===== config.mk =====
export PLATFORM = ihp-sg13g2
export DESIGN_NAME = memory_ctrl_flat
export DESIGN_NICKNAME = d
export VERILOG_FILES = /design/src/rtl/memory_ctrl_if.sv /design/src/rtl/memory_ctrl.sv /design/src/flat_wrapper.sv
export SDC_FILE = /design/constraint.sdc
export NUM_CORES = 1
export LEC_CHECK = 0
export ABC_CLOCK_PERIOD_IN_PS = 2950
export BUFFER_PORTS_ARGS = -buffer_cell sg13g2_buf_2
export CAP_MARGIN = 10
export CORE_MARGIN = 20
export CORE_UTILIZATION = 45
export DETAILED_ROUTE_END_ITERATION = 6
export HOLD_SLACK_MARGIN = 0.12
export PLACE_DENSITY = 0.7
export SYNTH_ARGS = -nofsm -noshare
export SYNTH_HDL_FRONTEND = slang
export SYNTH_SLANG_ARGS = --single-unit

===== constraint.sdc =====
create_clock -name clk -period 2.95 [get_ports clk]
set_clock_uncertainty 0.15 [all_clocks]
set_input_delay 0.295 -clock clk [delete_from_list [all_inputs] [get_ports clk]]
set_output_delay 0.295 -clock clk [all_outputs]
set_load 0.05 [all_outputs]

===== src/rtl/memory_ctrl_if.sv =====
// Memory-stage handshake: pipeline request/result plus the data-bus request/response.
// The master side is the controller; the slave side is the pipeline/bus environment.
interface memory_ctrl_if #(parameter int XLEN = 64);
  logic            in_valid;
  logic            is_load;
  logic            is_store;
  logic [XLEN-1:0] addr;
  logic [XLEN-1:0] wdata;
  logic [1:0]      msize;
  logic            ld_unsigned;
  logic            stall;
  logic            out_valid;
  logic [XLEN-1:0] rdata;
  logic            misalign;
  logic            dreq_valid;
  logic [XLEN-1:0] dreq_addr;
  logic [2:0]      dreq_size;
  logic [7:0]      dreq_strobe;
  logic [XLEN-1:0] dreq_data;
  logic            dresp_addr_ok;
  logic            dresp_data_ok;
  logic [XLEN-1:0] dresp_data;

  modport master (
    input  in_valid, is_load, is_store, addr, wdata, msize, ld_unsigned,
    input  dresp_addr_ok, dresp_data_ok, dresp_data,
    output stall, out_valid, rdata, misalign,
    output dreq_valid, dreq_addr, dreq_size, dreq_strobe, dreq_data
  );

  modport slave (
    output in_valid, is_load, is_store, addr, wdata, msize, ld_unsigned,
    output dresp_addr_ok, dresp_data_ok, dresp_data,
    input  stall, out_valid, rdata, misalign,
    input  dreq_valid, dreq_addr, dreq_size, dreq_strobe, dreq_data
  );
endinterface


===== src/rtl/memory_ctrl.sv =====
// Memory-stage controller: one outstanding bus access at a time, split address/data
// handshake, byte-lane alignment of store data and extension of load results.
module memory_ctrl #(
  parameter int XLEN = 64
) (
  input logic            clk,
  input logic            reset,
  memory_ctrl_if.master  bus
);

  typedef enum logic [1:0] {IDLE, REQ, DATA, DONE} state_e;

  state_e          state_q;
  logic [XLEN-1:0] addr_q;
  logic [1:0]      msize_q;
  logic            store_q;
  logic            uns_q;
  logic            dreq_valid_q;
  logic [7:0]      strobe_q;
  logic [XLEN-1:0] sdata_q;
  logic [XLEN-1:0] rdata_q;

  logic       mem_op;
  logic       mis;
  logic [2:0] amask;
  logic [8:0] bmask;
  logic [7:0] strobe_d;
  logic [XLEN-1:0] sdata_d;
  logic [XLEN-1:0] ld_d;

  function automatic logic [63:0] load_ext(input logic [63:0] raw, input logic [2:0] off,
                                           input logic [1:0] sz, input logic uns);
    logic [63:0] sh;
    sh = raw >> {off, 3'b000};
    case (sz)
      2'd0:    load_ext = uns ? {56'b0, sh[7:0]}  : {{56{sh[7]}},  sh[7:0]};
      2'd1:    load_ext = uns ? {48'b0, sh[15:0]} : {{48{sh[15]}}, sh[15:0]};
      2'd2:    load_ext = uns ? {32'b0, sh[31:0]} : {{32{sh[31]}}, sh[31:0]};
      default: load_ext = sh;
    endcase
  endfunction

  assign mem_op   = bus.is_load | bus.is_store;
  assign amask    = 3'((4'd1 << bus.msize) - 4'd1);
  assign mis      = |(bus.addr[2:0] & amask);
  assign bmask    = (9'd1 << (4'd1 << bus.msize)) - 9'd1;
  assign strobe_d = bus.is_store ? (bmask[7:0] << bus.addr[2:0]) : 8'h00;
  assign sdata_d  = bus.is_store ? (bus.wdata << {bus.addr[2:0], 3'b000}) : '0;
  assign ld_d     = load_ext(bus.dresp_data, addr_q[2:0], msize_q, uns_q);

  // Non-memory and misaligned results retire combinationally from IDLE.
  always_comb begin
    bus.stall     = 1'b0;
    bus.out_valid = 1'b0;
    bus.misalign  = 1'b0;
    case (state_q)
      IDLE: if (bus.in_valid) begin
        if (!mem_op) bus.out_valid = 1'b1;
        else if (mis) begin
          bus.out_valid = 1'b1;
          bus.misalign  = 1'b1;
        end else bus.stall = 1'b1;
      end
      REQ, DATA: bus.stall     = 1'b1;
      DONE:      bus.out_valid = 1'b1;
      default: ;
    endcase
  end

  always_ff @(posedge clk) begin
    if (reset) begin
      state_q      <= IDLE;
      addr_q       <= '0;
      msize_q      <= '0;
      store_q      <= 1'b0;
      uns_q        <= 1'b0;
      dreq_valid_q <= 1'b0;
      strobe_q     <= '0;
      sdata_q      <= '0;
      rdata_q      <= '0;
    end else begin
      case (state_q)
        IDLE: if (bus.in_valid && mem_op && !mis) begin
          addr_q       <= bus.addr;
          msize_q      <= bus.msize;
          store_q      <= bus.is_store;
          uns_q        <= bus.ld_unsigned;
          strobe_q     <= strobe_d;
          sdata_q      <= sdata_d;
          dreq_valid_q <= 1'b1;
          state_q      <= REQ;
        end
        // data_ok only counts once the address phase has been accepted.
        REQ: if (bus.dresp_addr_ok) begin
          dreq_valid_q <= 1'b0;
          if (bus.dresp_data_ok) begin
            if (!store_q) rdata_q <= ld_d;
            state_q <= DONE;
          end else begin
            state_q <= DATA;
          end
        end
        DATA: if (bus.dresp_data_ok) begin
          if (!store_q) rdata_q <= ld_d;
          state_q <= DONE;
        end
        DONE:    state_q <= IDLE;
        default: state_q <= IDLE;
      endcase
    end
  end

  // Stores report zero in DONE without disturbing the last load value.
  assign bus.rdata       = (state_q == DONE && store_q) ? '0 : rdata_q;
  assign bus.dreq_valid  = dreq_valid_q;
  assign bus.dreq_addr   = addr_q;
  assign bus.dreq_size   = {1'b0, msize_q};
  assign bus.dreq_strobe = strobe_q;
  assign bus.dreq_data   = sdata_q;

endmodule


===== src/flat_wrapper.sv =====
// flat-port wrapper written by rule: the top's interface ports become plain ports
module memory_ctrl_flat 
#(
  parameter int XLEN = 64
)
  (clk, reset, bus_in_valid, bus_is_load, bus_is_store, bus_addr, bus_wdata, bus_msize, bus_ld_unsigned, bus_dresp_addr_ok, bus_dresp_data_ok, bus_dresp_data, bus_stall, bus_out_valid, bus_rdata, bus_misalign, bus_dreq_valid, bus_dreq_addr, bus_dreq_size, bus_dreq_strobe, bus_dreq_data);
  memory_ctrl_if #(.XLEN(XLEN)) bus_i ();
  input logic clk;
  input logic reset;
  input wire logic [$bits(bus_i.in_valid)-1:0] bus_in_valid;
  input wire logic [$bits(bus_i.is_load)-1:0] bus_is_load;
  input wire logic [$bits(bus_i.is_store)-1:0] bus_is_store;
  input wire logic [$bits(bus_i.addr)-1:0] bus_addr;
  input wire logic [$bits(bus_i.wdata)-1:0] bus_wdata;
  input wire logic [$bits(bus_i.msize)-1:0] bus_msize;
  input wire logic [$bits(bus_i.ld_unsigned)-1:0] bus_ld_unsigned;
  input wire logic [$bits(bus_i.dresp_addr_ok)-1:0] bus_dresp_addr_ok;
  input wire logic [$bits(bus_i.dresp_data_ok)-1:0] bus_dresp_data_ok;
  input wire logic [$bits(bus_i.dresp_data)-1:0] bus_dresp_data;
  output wire logic [$bits(bus_i.stall)-1:0] bus_stall;
  output wire logic [$bits(bus_i.out_valid)-1:0] bus_out_valid;
  output wire logic [$bits(bus_i.rdata)-1:0] bus_rdata;
  output wire logic [$bits(bus_i.misalign)-1:0] bus_misalign;
  output wire logic [$bits(bus_i.dreq_valid)-1:0] bus_dreq_valid;
  output wire logic [$bits(bus_i.dreq_addr)-1:0] bus_dreq_addr;
  output wire logic [$bits(bus_i.dreq_size)-1:0] bus_dreq_size;
  output wire logic [$bits(bus_i.dreq_strobe)-1:0] bus_dreq_strobe;
  output wire logic [$bits(bus_i.dreq_data)-1:0] bus_dreq_data;
  assign bus_i.in_valid = bus_in_valid;
  assign bus_i.is_load = bus_is_load;
  assign bus_i.is_store = bus_is_store;
  assign bus_i.addr = bus_addr;
  assign bus_i.wdata = bus_wdata;
  assign bus_i.msize = bus_msize;
  assign bus_i.ld_unsigned = bus_ld_unsigned;
  assign bus_i.dresp_addr_ok = bus_dresp_addr_ok;
  assign bus_i.dresp_data_ok = bus_dresp_data_ok;
  assign bus_i.dresp_data = bus_dresp_data;
  assign bus_stall = bus_i.stall;
  assign bus_out_valid = bus_i.out_valid;
  assign bus_rdata = bus_i.rdata;
  assign bus_misalign = bus_i.misalign;
  assign bus_dreq_valid = bus_i.dreq_valid;
  assign bus_dreq_addr = bus_i.dreq_addr;
  assign bus_dreq_size = bus_i.dreq_size;
  assign bus_dreq_strobe = bus_i.dreq_strobe;
  assign bus_dreq_data = bus_i.dreq_data;
  memory_ctrl #(.XLEN(XLEN)) u_core (.clk(clk), .reset(reset), .bus(bus_i));
endmodule

Word level (Yosys, flattened, before mapping)
Cells that the tools add are included.
{"block": "word_totals", "ff_bits": 207, "inputBits": 202, "output_inout_bits": 207, "wordCells": 70}
{"block": "op_classes", "add_sub_neg": 2, "n_eq_ne": 8, "shifts": 5, "mux": 30, "n_bitwise": 2, "reduce_logical": 14}
{"cell": "two-way mux 64 bit", "n": 8}
{"cell": "one-hot mux 64 bit (3 select lines)", "n": 1}
{"cell": "one-hot mux 64 bit (2 select lines)", "n": 1}
{"cell": "<< shifter 64 x 6 -> 64 bit", "n": 1}
{"cell": "right shift 64 x 6 -> 64 bit", "n": 1}
{"cell": "two-way mux 1 bit", "n": 12}
{"cell": "two-way mux 8 bit", "n": 1}
{"cell": "one-hot mux 2 bit (4 select lines)", "n": 1}
{"cell": "<< shifter 1 x 4 -> 8 bit, first input constant", "n": 1}
{"cell": "<< shifter 8 x 3 -> 8 bit", "n": 1}
{"cell": "subtractor 8 x 1 -> 8 bit, second input constant", "n": 1}
{"cell": "equality test 2 bit, second input constant", "n": 3}
{"cell": "two-way mux 2 bit", "n": 3}
{"cell": "one-hot mux 1 bit (2 select lines)", "n": 3}
{"cell": "AND reduction 3 bit", "n": 2}
{"cell": "equality test 2 x 1 -> 1 bit, second input constant", "n": 2}
{"cell": "logical NOT 2 bit", "n": 2}
{"cell": "!= test 2 bit, second input constant", "n": 2}
{"cell": "AND reduction 2 bit", "n": 2}
{"cell": "nonzero test 2 bit", "n": 2}
{"cell": "<< shifter 1 x 2 -> 4 bit, first input constant", "n": 1}
{"cell": "bitwise AND 3 bit", "n": 1}
{"cell": "logical AND 1 bit", "n": 3}
{"cell": "OR reduction 3 bit", "n": 1}
{"cell": "other kinds (5)", "n": 5}

Logic depth before layout (Yosys ltp)
Gate-level depths: netlist (run 1).
{"block": "logic_depth", "word_depth": 8, "depth_mapped": 10, "depth_no_buf": 5}

Worst setup path after synthesis (run 1)
Ideal clock, no wire load.
{"block": "synth_path", "kind": "input-to-output", "startpoint": "in bus_addr[2]", "endpoint": "out bus_misalign", "arrival_ns": 1.193, "required_ns": 2.505, "setup_slack_ns": 1.312, "stages": 6, "n_path_buf": 2, "path_cell_list": "buf_2 > a21oi_1 > o21ai_1 > buf_4 > inv_1 > nor3_1"}
{"block": "synth_between", "elab_chain_len": 6}
{"element": "from (decl)", "line": "flat_wrapper.sv:13", "source": "input wire logic [$bits(bus_i.addr)-1:0] bus_addr;"}
{"element": "bitwise AND 3 bit", "line": "memory_ctrl.sv:45", "source": "assign mis = |(bus.addr[2:0] & amask);"}
{"element": "OR reduction 3 bit", "line": "memory_ctrl.sv:45"}
{"element": "two-way mux 1 bit", "line": "memory_ctrl.sv:59", "source": "else if (mis) begin"}
{"element": "two-way mux 1 bit", "line": "memory_ctrl.sv:58", "source": "if (!mem_op) bus.out_valid = 1'b1;"}
{"element": "two-way mux 1 bit", "line": "memory_ctrl.sv:57", "source": "IDLE: if (bus.in_valid) begin"}
{"element": "two-way mux 1 bit", "line": "memory_ctrl.sv:56", "source": "case (state_q)"}
{"element": "to (decl)", "line": "flat_wrapper.sv:23", "source": "output wire logic [$bits(bus_i.misalign)-1:0] bus_misalign;"}
Every way passes these cells.

Worst setup path in the final report (run 1)
{"block": "layout_path", "startpoint": "in bus_msize[0]", "endpoint": "reg u_core.addr_q[13] (netlist: u_core.bus.dreq_addr[13])"}
{"block": "layout_between", "elab_chain_len": 7}
{"element": "from (decl)", "line": "flat_wrapper.sv:15", "source": "input wire logic [$bits(bus_i.msize)-1:0] bus_msize;"}
{"element": "<< shifter 1 x 2 -> 4 bit", "line": "memory_ctrl.sv:44", "source": "assign amask = 3'((4'd1 << bus.msize) - 4'd1);"}
{"element": "subtractor 3 x 1 -> 3 bit", "line": "memory_ctrl.sv:44"}
{"element": "bitwise AND 3 bit", "line": "memory_ctrl.sv:45"}
{"element": "OR reduction 3 bit", "line": "memory_ctrl.sv:45"}
{"element": "logical NOT 1 bit", "line": "memory_ctrl.sv:83", "source": "IDLE: if (bus.in_valid && mem_op && !mis) begin"}
{"element": "logical AND 1 bit", "line": "memory_ctrl.sv:83"}
{"element": "AND reduction 2 bit (no line)"}
{"element": "to (signal assigned)", "line": "memory_ctrl.sv:84", "source": "addr_q <= bus.addr;"}
{"element": "to (decl)", "line": "memory_ctrl.sv:14", "source": "logic [XLEN-1:0] addr_q;"}
Every way passes these cells.
A chain may end at the register's enable or synchronous reset.

==> impl_metrics.tcl, run 1 <==
set metrics [dict create \
    core_um2 50800 \
    gp_congestion 0.623 \
    antenna_found_initial 0 \
    grt_pass1_vias 13440 \
    setup-violations-final 0 \
    grt_pass1_wl_um 102000 \
    post-route-period-util 0.765 \
    gr-usage-all-layers 0.123 \
    syn-cell-area_um2 23400 \
    avgSynthCellArea_um2 17.0 \
    synth_compound_area_frac 0.146 \
    ir_drop_uv 5480 \
    rsz0062_at_grt "false" \
    dr_wl_metal3_um 32600 \
    drv_fanout 0 \
    wl_per_cell_um 32.5 \
    clk_pin_slew_ns 0.03 \
    min_period_ns 2.26 \
    drt-total-wl_um 69500 \
    syn2layout_area_growth_pct 32.3 \
    critPathKind "in2reg" \
    die_h_um 268 \
    route.detailed.drc 0 \
    slew_violations 0 \
    synth-simple-area-share 0.167 \
    clock_sinks 207 \
    critical_path_arrival_ns 2.27 \
    min_path_type "in2reg" \
    fmax_mhz 443 \
    final_core_util 0.610 \
    viasPerCell 6.06 \
    tightest_slew_ns 0.427 \
    grt-ovfl-total 0 \
    start_util 0.461 \
    cp-start-kind "primary input" \
    pwr_density_cell_nw_per_um2 246 \
    multi_input_area_um2 11300 \
    cts_buffers 31 \
    diodes 0 \
    holdBufCountCts 76 \
    die_area_um2 71900 \
    io_pins 409 \
    critPathRequiredTime_ns 2.97 \
    ctsResizeCount 0 \
    critical_path.startpoint "bus_msize[0]" \
    setup-tns-final_ns 0 \
    fp.dieW_um 268 \
    seqCellArea_um2 10100 \
    ys_types 34 \
    yosys_warnings 1 \
    cts_buffer_depth 3 \
    synthesis.instances 1378 \
    synth.area.mux_share 0.168 \
    insertion_delay_ns 0.30 \
    drive_above_1_share 0.212 \
    relSlewSlack 0.830 \
    leakagePower_nw 1440 \
    io_buffers 407 \
    synth_comb_area_leader "multiplexers" \
    path_max_fanout 8 \
    hpwl_um 56200 \
    h-tree-depth 2 \
    worstSetupEndpoint "u_core.bus.dreq_addr[13]" \
    ff2ff_path_depth 9 \
    placement_rows 59 \
    cts_tree "done" \
    final_nets 2338 \
    drt.antenna.violating_nets 0 \
    num_tap_cells 0 \
    cts_root_buf "buf_8" \
    reg2reg_to "u_core.rdata_q[34]" \
    synth_xor_area_frac 0 \
    rrSetupSlack_ns 0.79 \
    fill_cells 2647 \
    grt_max_degree 9 \
    status "finished clean" \
    crit_path_end_kind "register" \
    hold_viol 0 \
    cts_setup_buffers 0 \
    drv_cap 0 \
    wl_metal2_um 33000 \
    drtIter0Drc 985 \
    first_pass_iters 5 \
    synth_seq_cells 207 \
    num_vias 12946 \
    yosysSeqAreaShare 0.433 \
    routed-wl-metal4_um 3760 \
    worstReg2RegStart "u_core.bus.dreq_addr[1]" \
]
[through the flow]
stage	hold WS (ns)	worst slack (ns)	area, um^2	power, mW	instances
after CTS	0.137	0.752	31000	7.63	2137
after global placement	0.133	0.760	28400	5.25	2027
after global routing	0.157	0.540	31000	7.86	2137
after floorplan	0.127	1.31	24900	4.89	1584
final	0.141	0.692	31000	7.63	2137
after detailed placement	0.138	0.668	28400	5.26	2027
[per-layer routing]
layer | vias up | global-route usage | share of wire
Metal1 | 6416 | - | -
Metal4 | 18 | 0.0101 | 0.054
Metal5 | - | 0 | 0.0017
Metal3 | 474 | 0.206 | 0.47
Metal2 | 6038 | 0.284 | 0.48
[cells by family after synthesis]
| family | count (synthesis) |
|---|---|
| AO/OA/AOI/OAI | 312 |
| other | 2 |
| AND/OR/NAND/NOR | 468 |
| flip-flops | 207 |
| buffers and inverters | 216 |
| multiplexers | 173 |
[synthesized netlist by cell type]
| cell type | n | share of area |
|---|---|---|
| o21ai_1 | 34 | 0.013 |
| nand2_1 | 207 | 0.064 |
| tiehi | 1 | 0.00031 |
| dfrbpq_1 | 207 | 0.43 |
| or4_1 | 9 | 0.0056 |
| or3_1 | 3 | 0.0016 |
| a21oi_1 | 149 | 0.058 |
| nand2b_1 | 5 | 0.0019 |
| nor2_1 | 51 | 0.016 |
| a221oi_1 | 100 | 0.062 |
| buf_1 | 67 | 0.021 |
| buf_4 | 22 | 0.014 |
| mux2_1 | 132 | 0.10 |
| nand3b_1 | 10 | 0.0054 |
| buf_8 | 18 | 0.018 |
| nor2b_1 | 18 | 0.0070 |
| nor2_2 | 1 | 0.00046 |
| and3_1 | 2 | 0.0011 |
| and2_1 | 81 | 0.031 |
| nor3_1 | 36 | 0.014 |
| mux2_2 | 1 | 0.00085 |
| a22oi_1 | 26 | 0.012 |
| mux4_1 | 40 | 0.065 |
| nand4_1 | 1 | 0.00046 |
| nand3_1 | 36 | 0.014 |
| inv_2 | 1 | 0.00031 |
| tielo | 1 | 0.00031 |
| nor3_2 | 2 | 0.0014 |
| inv_4 | 1 | 0.00046 |
| inv_1 | 65 | 0.015 |
| or2_1 | 4 | 0.0015 |
| nor4_2 | 2 | 0.0019 |
| a21o_1 | 3 | 0.0016 |
| buf_2 | 42 | 0.016 |
[final cells by class]
class | count | share of cell area
clock buffer | 33 | 0.0448
inverter | 67 | 0.0120
sequential | 207 | 0.327
tie | 208 | 0.0487
clock inverter | 1 | 0.000176
multi-input combinational | 953 | 0.364
timing repair buffer | 668 | 0.203
[flip-flops by register name, indices dropped and copies added (netlist names)]
name                    cells
u_core.bus.dreq_addr       64
u_core.bus.dreq_data       64
u_core.bus.dreq_strobe      8
u_core.bus.dreq_valid       1
u_core.msize_q              2
u_core.rdata_q             64
u_core.state_q              2
u_core.store_q              1
u_core.uns_q                1
[worst max-delay path: stages]
cell,delay [ns]
dlygate4sd3_1,0.37
buf_2,0.12
inv_1,0.08
o21ai_1,0.29
or3_1,0.27
buf_2,0.17
buf_1,0.17
buf_1,0.16
buf_1,0.19
nand2_1,0.09
a21oi_1,0.08
[cells in the final DEF, fill, tap and decap left out]
master / Yosys / final
a21o_1: 3 / 3
a21oi_1: 149 / 149
or4_1: 9 / 9
buf_16: 0 / 28
nor2_2: 1 / 1
and3_1: 2 / 2
o21ai_1: 34 / 34
or2_1: 4 / 4
nor2_1: 51 / 51
nand3b_1: 10 / 10
tiehi: 1 / 207
nand3_1: 36 / 36
inv_2: 1 / 1
inv_1: 65 / 66
or3_1: 3 / 3
nand4_1: 1 / 1
nand2_1: 207 / 207
nand2b_1: 5 / 5
inv_4: 1 / 1
tielo: 1 / 1
a221oi_1: 100 / 100
mux2_2: 1 / 1
nor3_2: 2 / 2
buf_8: 18 / 5
nor3_1: 36 / 36
mux4_1: 40 / 40
and2_1: 81 / 81
nor2b_1: 18 / 18
dlygate4sd3_1: 0 / 76
dfrbpq_1: 207 / 207
buf_2: 42 / 411
buf_1: 67 / 181
nor4_2: 2 / 2
mux2_1: 132 / 132
a22oi_1: 26 / 26
[power breakdown]
| group | total, mW | switching [mW] | internal, mW |
|---|---|---|---|
| clock network | 2.31 | 0.815 | 1.50 |
| logic | 1.28 | 0.775 | 0.505 |
| registers | 4.04 | 0.0558 | 3.98 |
[worst min path at each step]
stage | start | endpoint | slack (ns) | depth (start not counted)
global route | u_core.bus.dreq_data[55] | u_core.bus.dreq_data[55] | 0.16 | 2
global placement | u_core.bus.dreq_addr[57] | u_core.bus.dreq_addr[57] | 0.13 | 2
finish | reset | u_core.bus.dreq_addr[42] | 0.14 | 3
CTS | reset | u_core.bus.dreq_addr[42] | 0.14 | 3
detailed placement | u_core.bus.dreq_data[25] | u_core.bus.dreq_data[25] | 0.14 | 2
floorplan | u_core.rdata_q[7] | u_core.rdata_q[7] | 0.13 | 2
(Power assumes the default switching activity.)
==> run 2: changes to the inputs <==
--- a/config.mk
+++ b/config.mk
@@ -5,7 +5,7 @@
 export SDC_FILE = /design/constraint.sdc
 export NUM_CORES = 1
 export LEC_CHECK = 0
-export ABC_CLOCK_PERIOD_IN_PS = 2950
+export ABC_CLOCK_PERIOD_IN_PS = 2100
 export BUFFER_PORTS_ARGS = -buffer_cell sg13g2_buf_2
 export CAP_MARGIN = 10
 export CORE_MARGIN = 20
==> constraint.sdc (replaced) <==
create_clock -name clk -period 2.1 [get_ports clk]
set_clock_uncertainty 0.15 [all_clocks]
set_input_delay 0.21 -clock clk [delete_from_list [all_inputs] [get_ports clk]]
set_output_delay 0.21 -clock clk [all_outputs]
set_load 0.05 [all_outputs]
==> run 2 against run 1 <==
  * Critical endpoint is now u_core.bus.dreq_addr[60]
  * Combinational power rose by 44%
  * Sequential share of layout area fell by 0.57 points
  * Non-clock buffer count increased by 39
==> impl_metrics.tcl, run 2 (synthesis results as in run 1) <==
set metrics [dict create \
    status "finished clean" \
    drt.antenna.violating_nets 0 \
    drt-total-wl_um 68400 \
    setup-violations-final 0 \
    min_path_type "in2reg" \
    hp-start "bus_dresp_data[63]" \
    drive_above_1_share 0.215 \
    top_usage_layer "Metal2" \
    path_common_cell "buf_2" \
    final_cells 2176 \
    grt_pass1_wl_um 101000 \
    layout_common_cells "buf_2, nand2_1, dfrbpq_1, tiehi, buf_1" \
    grt-ovfl-total 0 \
    num_vias 13048 \
    path_max_fanout 8 \
    whs_path_depth 3 \
    worst_slack_ns 0.0600 \
    critical_path_arrival_ns 2.07 \
    grtUsagemetal3 0.206 \
    gp_congestion 0.619 \
    leakagePower_nw 1420 \
    antenna_found_initial 0 \
    rsz0062_at_grt "false" \
    diodes 0 \
    cts_setup_buffers 0 \
    grt_use_metal2 0.282 \
    post-route-period-util 0.971 \
    start_util 0.461 \
    fp.dieW_um 268 \
    num_tap_cells 0 \
    insertion_delay_ns 0.30 \
    cts_buffers 31 \
    drtIter0Drc 860 \
    pre_cts_ws_ns 0.273 \
    route.detailed.drc 0 \
    hpwl_um 55600 \
    io_pins 409 \
    slowest_stage "dlygate4sd3_1" \
    wl_per_cell_um 31.4 \
    clk_pin_slew_ns 0.03 \
    crit_path_end_kind "register" \
    cts_tree "done" \
    setup-tns-final_ns 0 \
    ir_drop_uv 6430 \
    drv_cap 0 \
    grt_pass1_vias 13678 \
    fmax_mhz 490 \
    critPathRequiredTime_ns 2.13 \
    first_pass_iters 5 \
    syn2layout_area_growth_pct 34.6 \
    gr-usage-all-layers 0.121 \
    cts_root_buf "buf_8" \
    hold_viol 0 \
    relSlewSlack 0.848 \
    worstReg2RegStart "u_core.state_q[0]" \
    core_um2 50800 \
    critPathKind "in2reg" \
    final_nets 2377 \
    die_area_um2 71900 \
    slowest_delay_ns 0.39 \
    min_period_ns 2.04 \
    io_buffers 407 \
    tightest_slew_ns 0.380 \
    grt_max_degree 9 \
    use_metal4 0.00554 \
    cp_cell_sequence "dlygate4sd3_1, buf_2, o21ai_1, o21ai_1, or3_2, buf_2, buf_2, nand2_1, a21oi_1, dlygate4sd3_1" \
    cp-start-kind "primary input" \
    critical_path.startpoint "bus_addr[0]" \
    placed_cells 2045 \
    cts_buffer_depth 3 \
    die_h_um 268 \
    h-tree-depth 2 \
    ff2ff_path_depth 8 \
    pwr_density_cell_nw_per_um2 341 \
    fill_cells 2582 \
    viasPerCell 6.00 \
    drv_fanout 0 \
    clock_sinks 207 \
    placement_rows 59 \
    final_common_cell "buf_2" \
    slew_violations 0 \
]
==> run 2: changes by cell type in the layout (fill, tap and decap cells not counted), sizes merged <==
cell         change
buf             +18
dlygate4sd3     +21
==> run 2: where the power goes <==
part / internal, mW / switching, mW / total (mW)
registers: 5.59 / 0.0760 / 5.67
clock network: 2.10 / 1.14 / 3.24
logic: 0.744 / 1.10 / 1.84
==> run 2: what timing repair did <==
item,4_1_cts,5_1_grt
hold buffers,97,0
gates resized for setup,0,8
endpoints found under the setup margin,0,5
hold endpoints to repair,108,0
==> run 2: metrics by stage <==
| stage | hold slack, ns | power [mW] | instance area [um^2] | utilization |
|---|---|---|---|---|
| finish | 0.142 | 10.7 | 31500 | 0.620 |
| global route | 0.138 | 11.1 | 31500 | 0.620 |
| CTS | 0.121 | 10.7 | 31500 | 0.620 |
| detailed placement | 0.135 | 7.40 | 28500 | 0.561 |
| global placement | 0.133 | 7.38 | 28500 | 0.561 |
| floorplan | 0.127 | 6.86 | 24900 | - |
==> run 2: worst paths after layout <==
check | end | slack (ns)
worst max-delay path | u_core.bus.dreq_addr[60] | 0.06
worst min-delay path | u_core.rdata_q[63] | 0.14
worst max register to register | u_core.bus.dreq_addr[60] | 0.22
worst min register to register | u_core.bus.dreq_data[52] | 0.14
==> run 2: layout make-up <==
type	count	area [um^2]	share of cell area
Multi-Input combinational cell	953	11300	0.358
Clock buffer	33	1390	0.0440
Inverter	67	372	0.0118
Sequential cell	207	10100	0.321
Clock inverter	1	5.44	0.000173
Timing Repair Buffer	707	6820	0.216
Tie cell	208	1510	0.0479
==> run 2: metal layers <==
metal | part of all wire | wire, um
Metal2 | 0.47 | 32400
Metal3 | 0.48 | 32600
Metal4 | 0.049 | 3340
Metal5 | 0.0017 | 113
==> run 2: worst max-delay path: cells and delay by family <==
| family | cells | cell delay, ns |
|---|---|---|
| buf+inv | 5 | 1.19 |
| compound gates | 3 | 0.35 |
| simple gates | 2 | 0.31 |
==> run 3: changes to the inputs <==
--- a/config.mk
+++ b/config.mk
@@ -10,6 +10,7 @@
 export CAP_MARGIN = 10
 export CORE_MARGIN = 20
 export CORE_UTILIZATION = 45
+export CTS_BUF_LIST = sg13g2_buf_16
 export DETAILED_ROUTE_END_ITERATION = 6
 export HOLD_SLACK_MARGIN = 0.12
 export PLACE_DENSITY = 0.7
==> run 3 against run 2 <==
  * Setup slack improved by 0.061 ns
  * Via count decreased by 0.53%
  * Wire length decreased by 0.32%
  * Register-to-register slack improved by 0.03 ns
  * Sequential share of layout area increased by 0.20 points
  * Die area unchanged
  * Global-route usage decreased by 0.050 points
  * Maximum frequency increased by 3.1%
  * First-iteration DRC count decreased by 7.2%
  * Total power increased by 1.8%
  * Critical path type unchanged
  * Highest routed layer unchanged
==> impl_metrics.tcl, run 3 (synthesis results as in run 1) <==
set metrics [dict create \
    start_util 0.461 \
    final_cells 2159 \
    viasPerCell 6.01 \
    critPathKind "in2reg" \
    drt-total-wl_um 68200 \
    p_sw_mw 2.33 \
    gp_congestion 0.619 \
    placed_cells 2045 \
    gr-usage-all-layers 0.121 \
    layout_common_cells "buf_2, nand2_1, dfrbpq_1, tiehi, buf_1" \
    cts_root_buf "buf_16" \
    path_max_fanout 8 \
    grt_pass1_vias 13588 \
    grt_pass1_wl_um 101000 \
    fmax_mhz 505 \
    rrSetupSlack_ns 0.25 \
    min_path_type "in2reg" \
    setup-violations-final 0 \
    die_h_um 268 \
    clk_pin_slew_ns 0.03 \
    grt_use_metal2 0.280 \
    wl_per_cell_um 31.6 \
    fill_cells 2595 \
    ir_drop_uv 5870 \
    post-route-period-util 0.942 \
    final_nets 2360 \
    use_metal4 0.00727 \
    grt_max_degree 9 \
    num_vias 12979 \
    relSlewSlack 0.845 \
    drive_above_1_share 0.214 \
    io_pins 409 \
    worstReg2RegStart "u_core.bus.dreq_addr[1]" \
    reg2reg_to "u_core.rdata_q[32]" \
    whs_endpoint "u_core.bus.dreq_addr[60]" \
    cellInternalPower_mw 8.61 \
    leakagePower_nw 1430 \
    placement_rows 59 \
    cp_cell_sequence "dlygate4sd3_1, buf_2, a21oi_1, o21ai_1, or3_1, buf_1, buf_1, buf_1, nand2_1, a21oi_1" \
    top_usage_layer "Metal2" \
    num_tap_cells 0 \
    critPathRequiredTime_ns 2.06 \
    core_um2 50800 \
    p_total_mw 10.9 \
    cp-start-kind "primary input" \
    drt.antenna.violating_nets 0 \
    cts_tree "done" \
    final_core_util 0.617 \
    path_common_cell "buf_1" \
    pwr_density_cell_nw_per_um2 349 \
    min_period_ns 1.98 \
    drv_cap 0 \
    hpwl_um 55600 \
    die_area_um2 71900 \
    crit_path_end_kind "register" \
    ctsResizeCount 0 \
    clockPowerShare 0.316 \
    diodes 0 \
    cts_setup_buffers 0 \
    cp.buffers_inverters 5 \
    p_seq_frac 0.518 \
    final_common_cell "buf_2" \
    path_delay_family "buffers and inverters" \
    slowest_delay_ns 0.39 \
    drtIter0Drc 798 \
    route.detailed.drc 0 \
    clock_sinks 207 \
    p_sw_frac 0.213 \
    first_pass_iters 5 \
    tightest_slew_ns 0.388 \
    slew_violations 0 \
    slowest_stage "dlygate4sd3_1" \
    insertion_delay_ns 0.25 \
    hold_viol 0 \
    drv_fanout 0 \
    hp-start "reset" \
    syn2layout_area_growth_pct 33.8 \
    grt-ovfl-total 0 \
    antenna_found_initial 0 \
    status "finished clean" \
    pwr-share-comb 0.166 \
    holdWs_ns 0.142 \
    critical_path_arrival_ns 1.94 \
    grtUsagemetal3 0.205 \
    setup-tns-final_ns 0 \
    io_buffers 407 \
    h-tree-depth 2 \
    whs_path_depth 3 \
    ff2ff_path_depth 7 \
    fp.dieW_um 268 \
    cts_buffers 31 \
    cts_buffer_depth 3 \
    rsz0062_at_grt "false" \
]
## run 3: how the worst max path moves through the flow
stage | start | to | cells past startpoint
6_report | bus_msize[1] | u_core.bus.dreq_addr[17] | 10
5_1_grt | bus_msize[1] | u_core.bus.dreq_addr[11] | 10
4_1_cts | bus_addr[0] | bus_stall | 9
3_5_place_dp | u_core.bus.dreq_addr[2] | u_core.rdata_q[62] | 8
3_3_place_gp | u_core.bus.dreq_addr[2] | u_core.rdata_q[62] | 8
2_1_floorplan | u_core.bus.dreq_addr[0] | u_core.rdata_q[55] | 7
## run 3: stage by stage
step / worst slack [ns] / area (um^2)
floorplan: 0.512 / 24900
global placement: 0.308 / 28500
detailed placement: 0.273 / 28500
CTS: 0.151 / 31400
global route: 0.0167 / 31400
finish: 0.121 / 31400
## run 3: metal layers
| layer | share of wire | wire (um) | vias to the layer above |
|---|---|---|---|
| Metal1 | - | - | 6456 |
| Metal5 | 0.0012 | 84 | - |
| Metal2 | 0.47 | 32400 | 6094 |
| Metal4 | 0.049 | 3360 | 8 |
| Metal3 | 0.47 | 32400 | 421 |
## run 3: what timing repair did
item | 4_1_cts | 5_1_grt
hold buffers | 80 | 0
setup endpoints to repair | 0 | 0
endpoints found under the hold margin | 83 | 0
## run 3: power groups by stage
stage	clock network (mW)	registers (mW)	logic, mW
2_1_floorplan	0	5.85	1.02
3_3_place_gp	0	5.71	1.67
3_5_place_dp	0	5.72	1.68
4_1_cts	3.48	5.67	1.78
5_1_grt	3.62	5.69	1.94
6_report	3.46	5.67	1.81
## run 3: area by class of cell
class / count / area, um^2 / area share
inverters: 67 / 372 / 0.0119
clock inverters: 1 / 5.44 / 0.000174
repair buffers: 690 / 6530 / 0.208
multi-input cells: 953 / 11300 / 0.360
clock buffers: 33 / 1500 / 0.0477
tie cells: 208 / 1510 / 0.0482
flip-flops and latches: 207 / 10100 / 0.323
## run 3: worst reg2reg max path, delay by kind of cell (launching register included)
kind,cells,stage delay [ns]
buffers and inverters,3,0.56
multiplexers,2,0.43
AO/OA/AOI/OAI,2,0.33
flip-flops,1,0.26
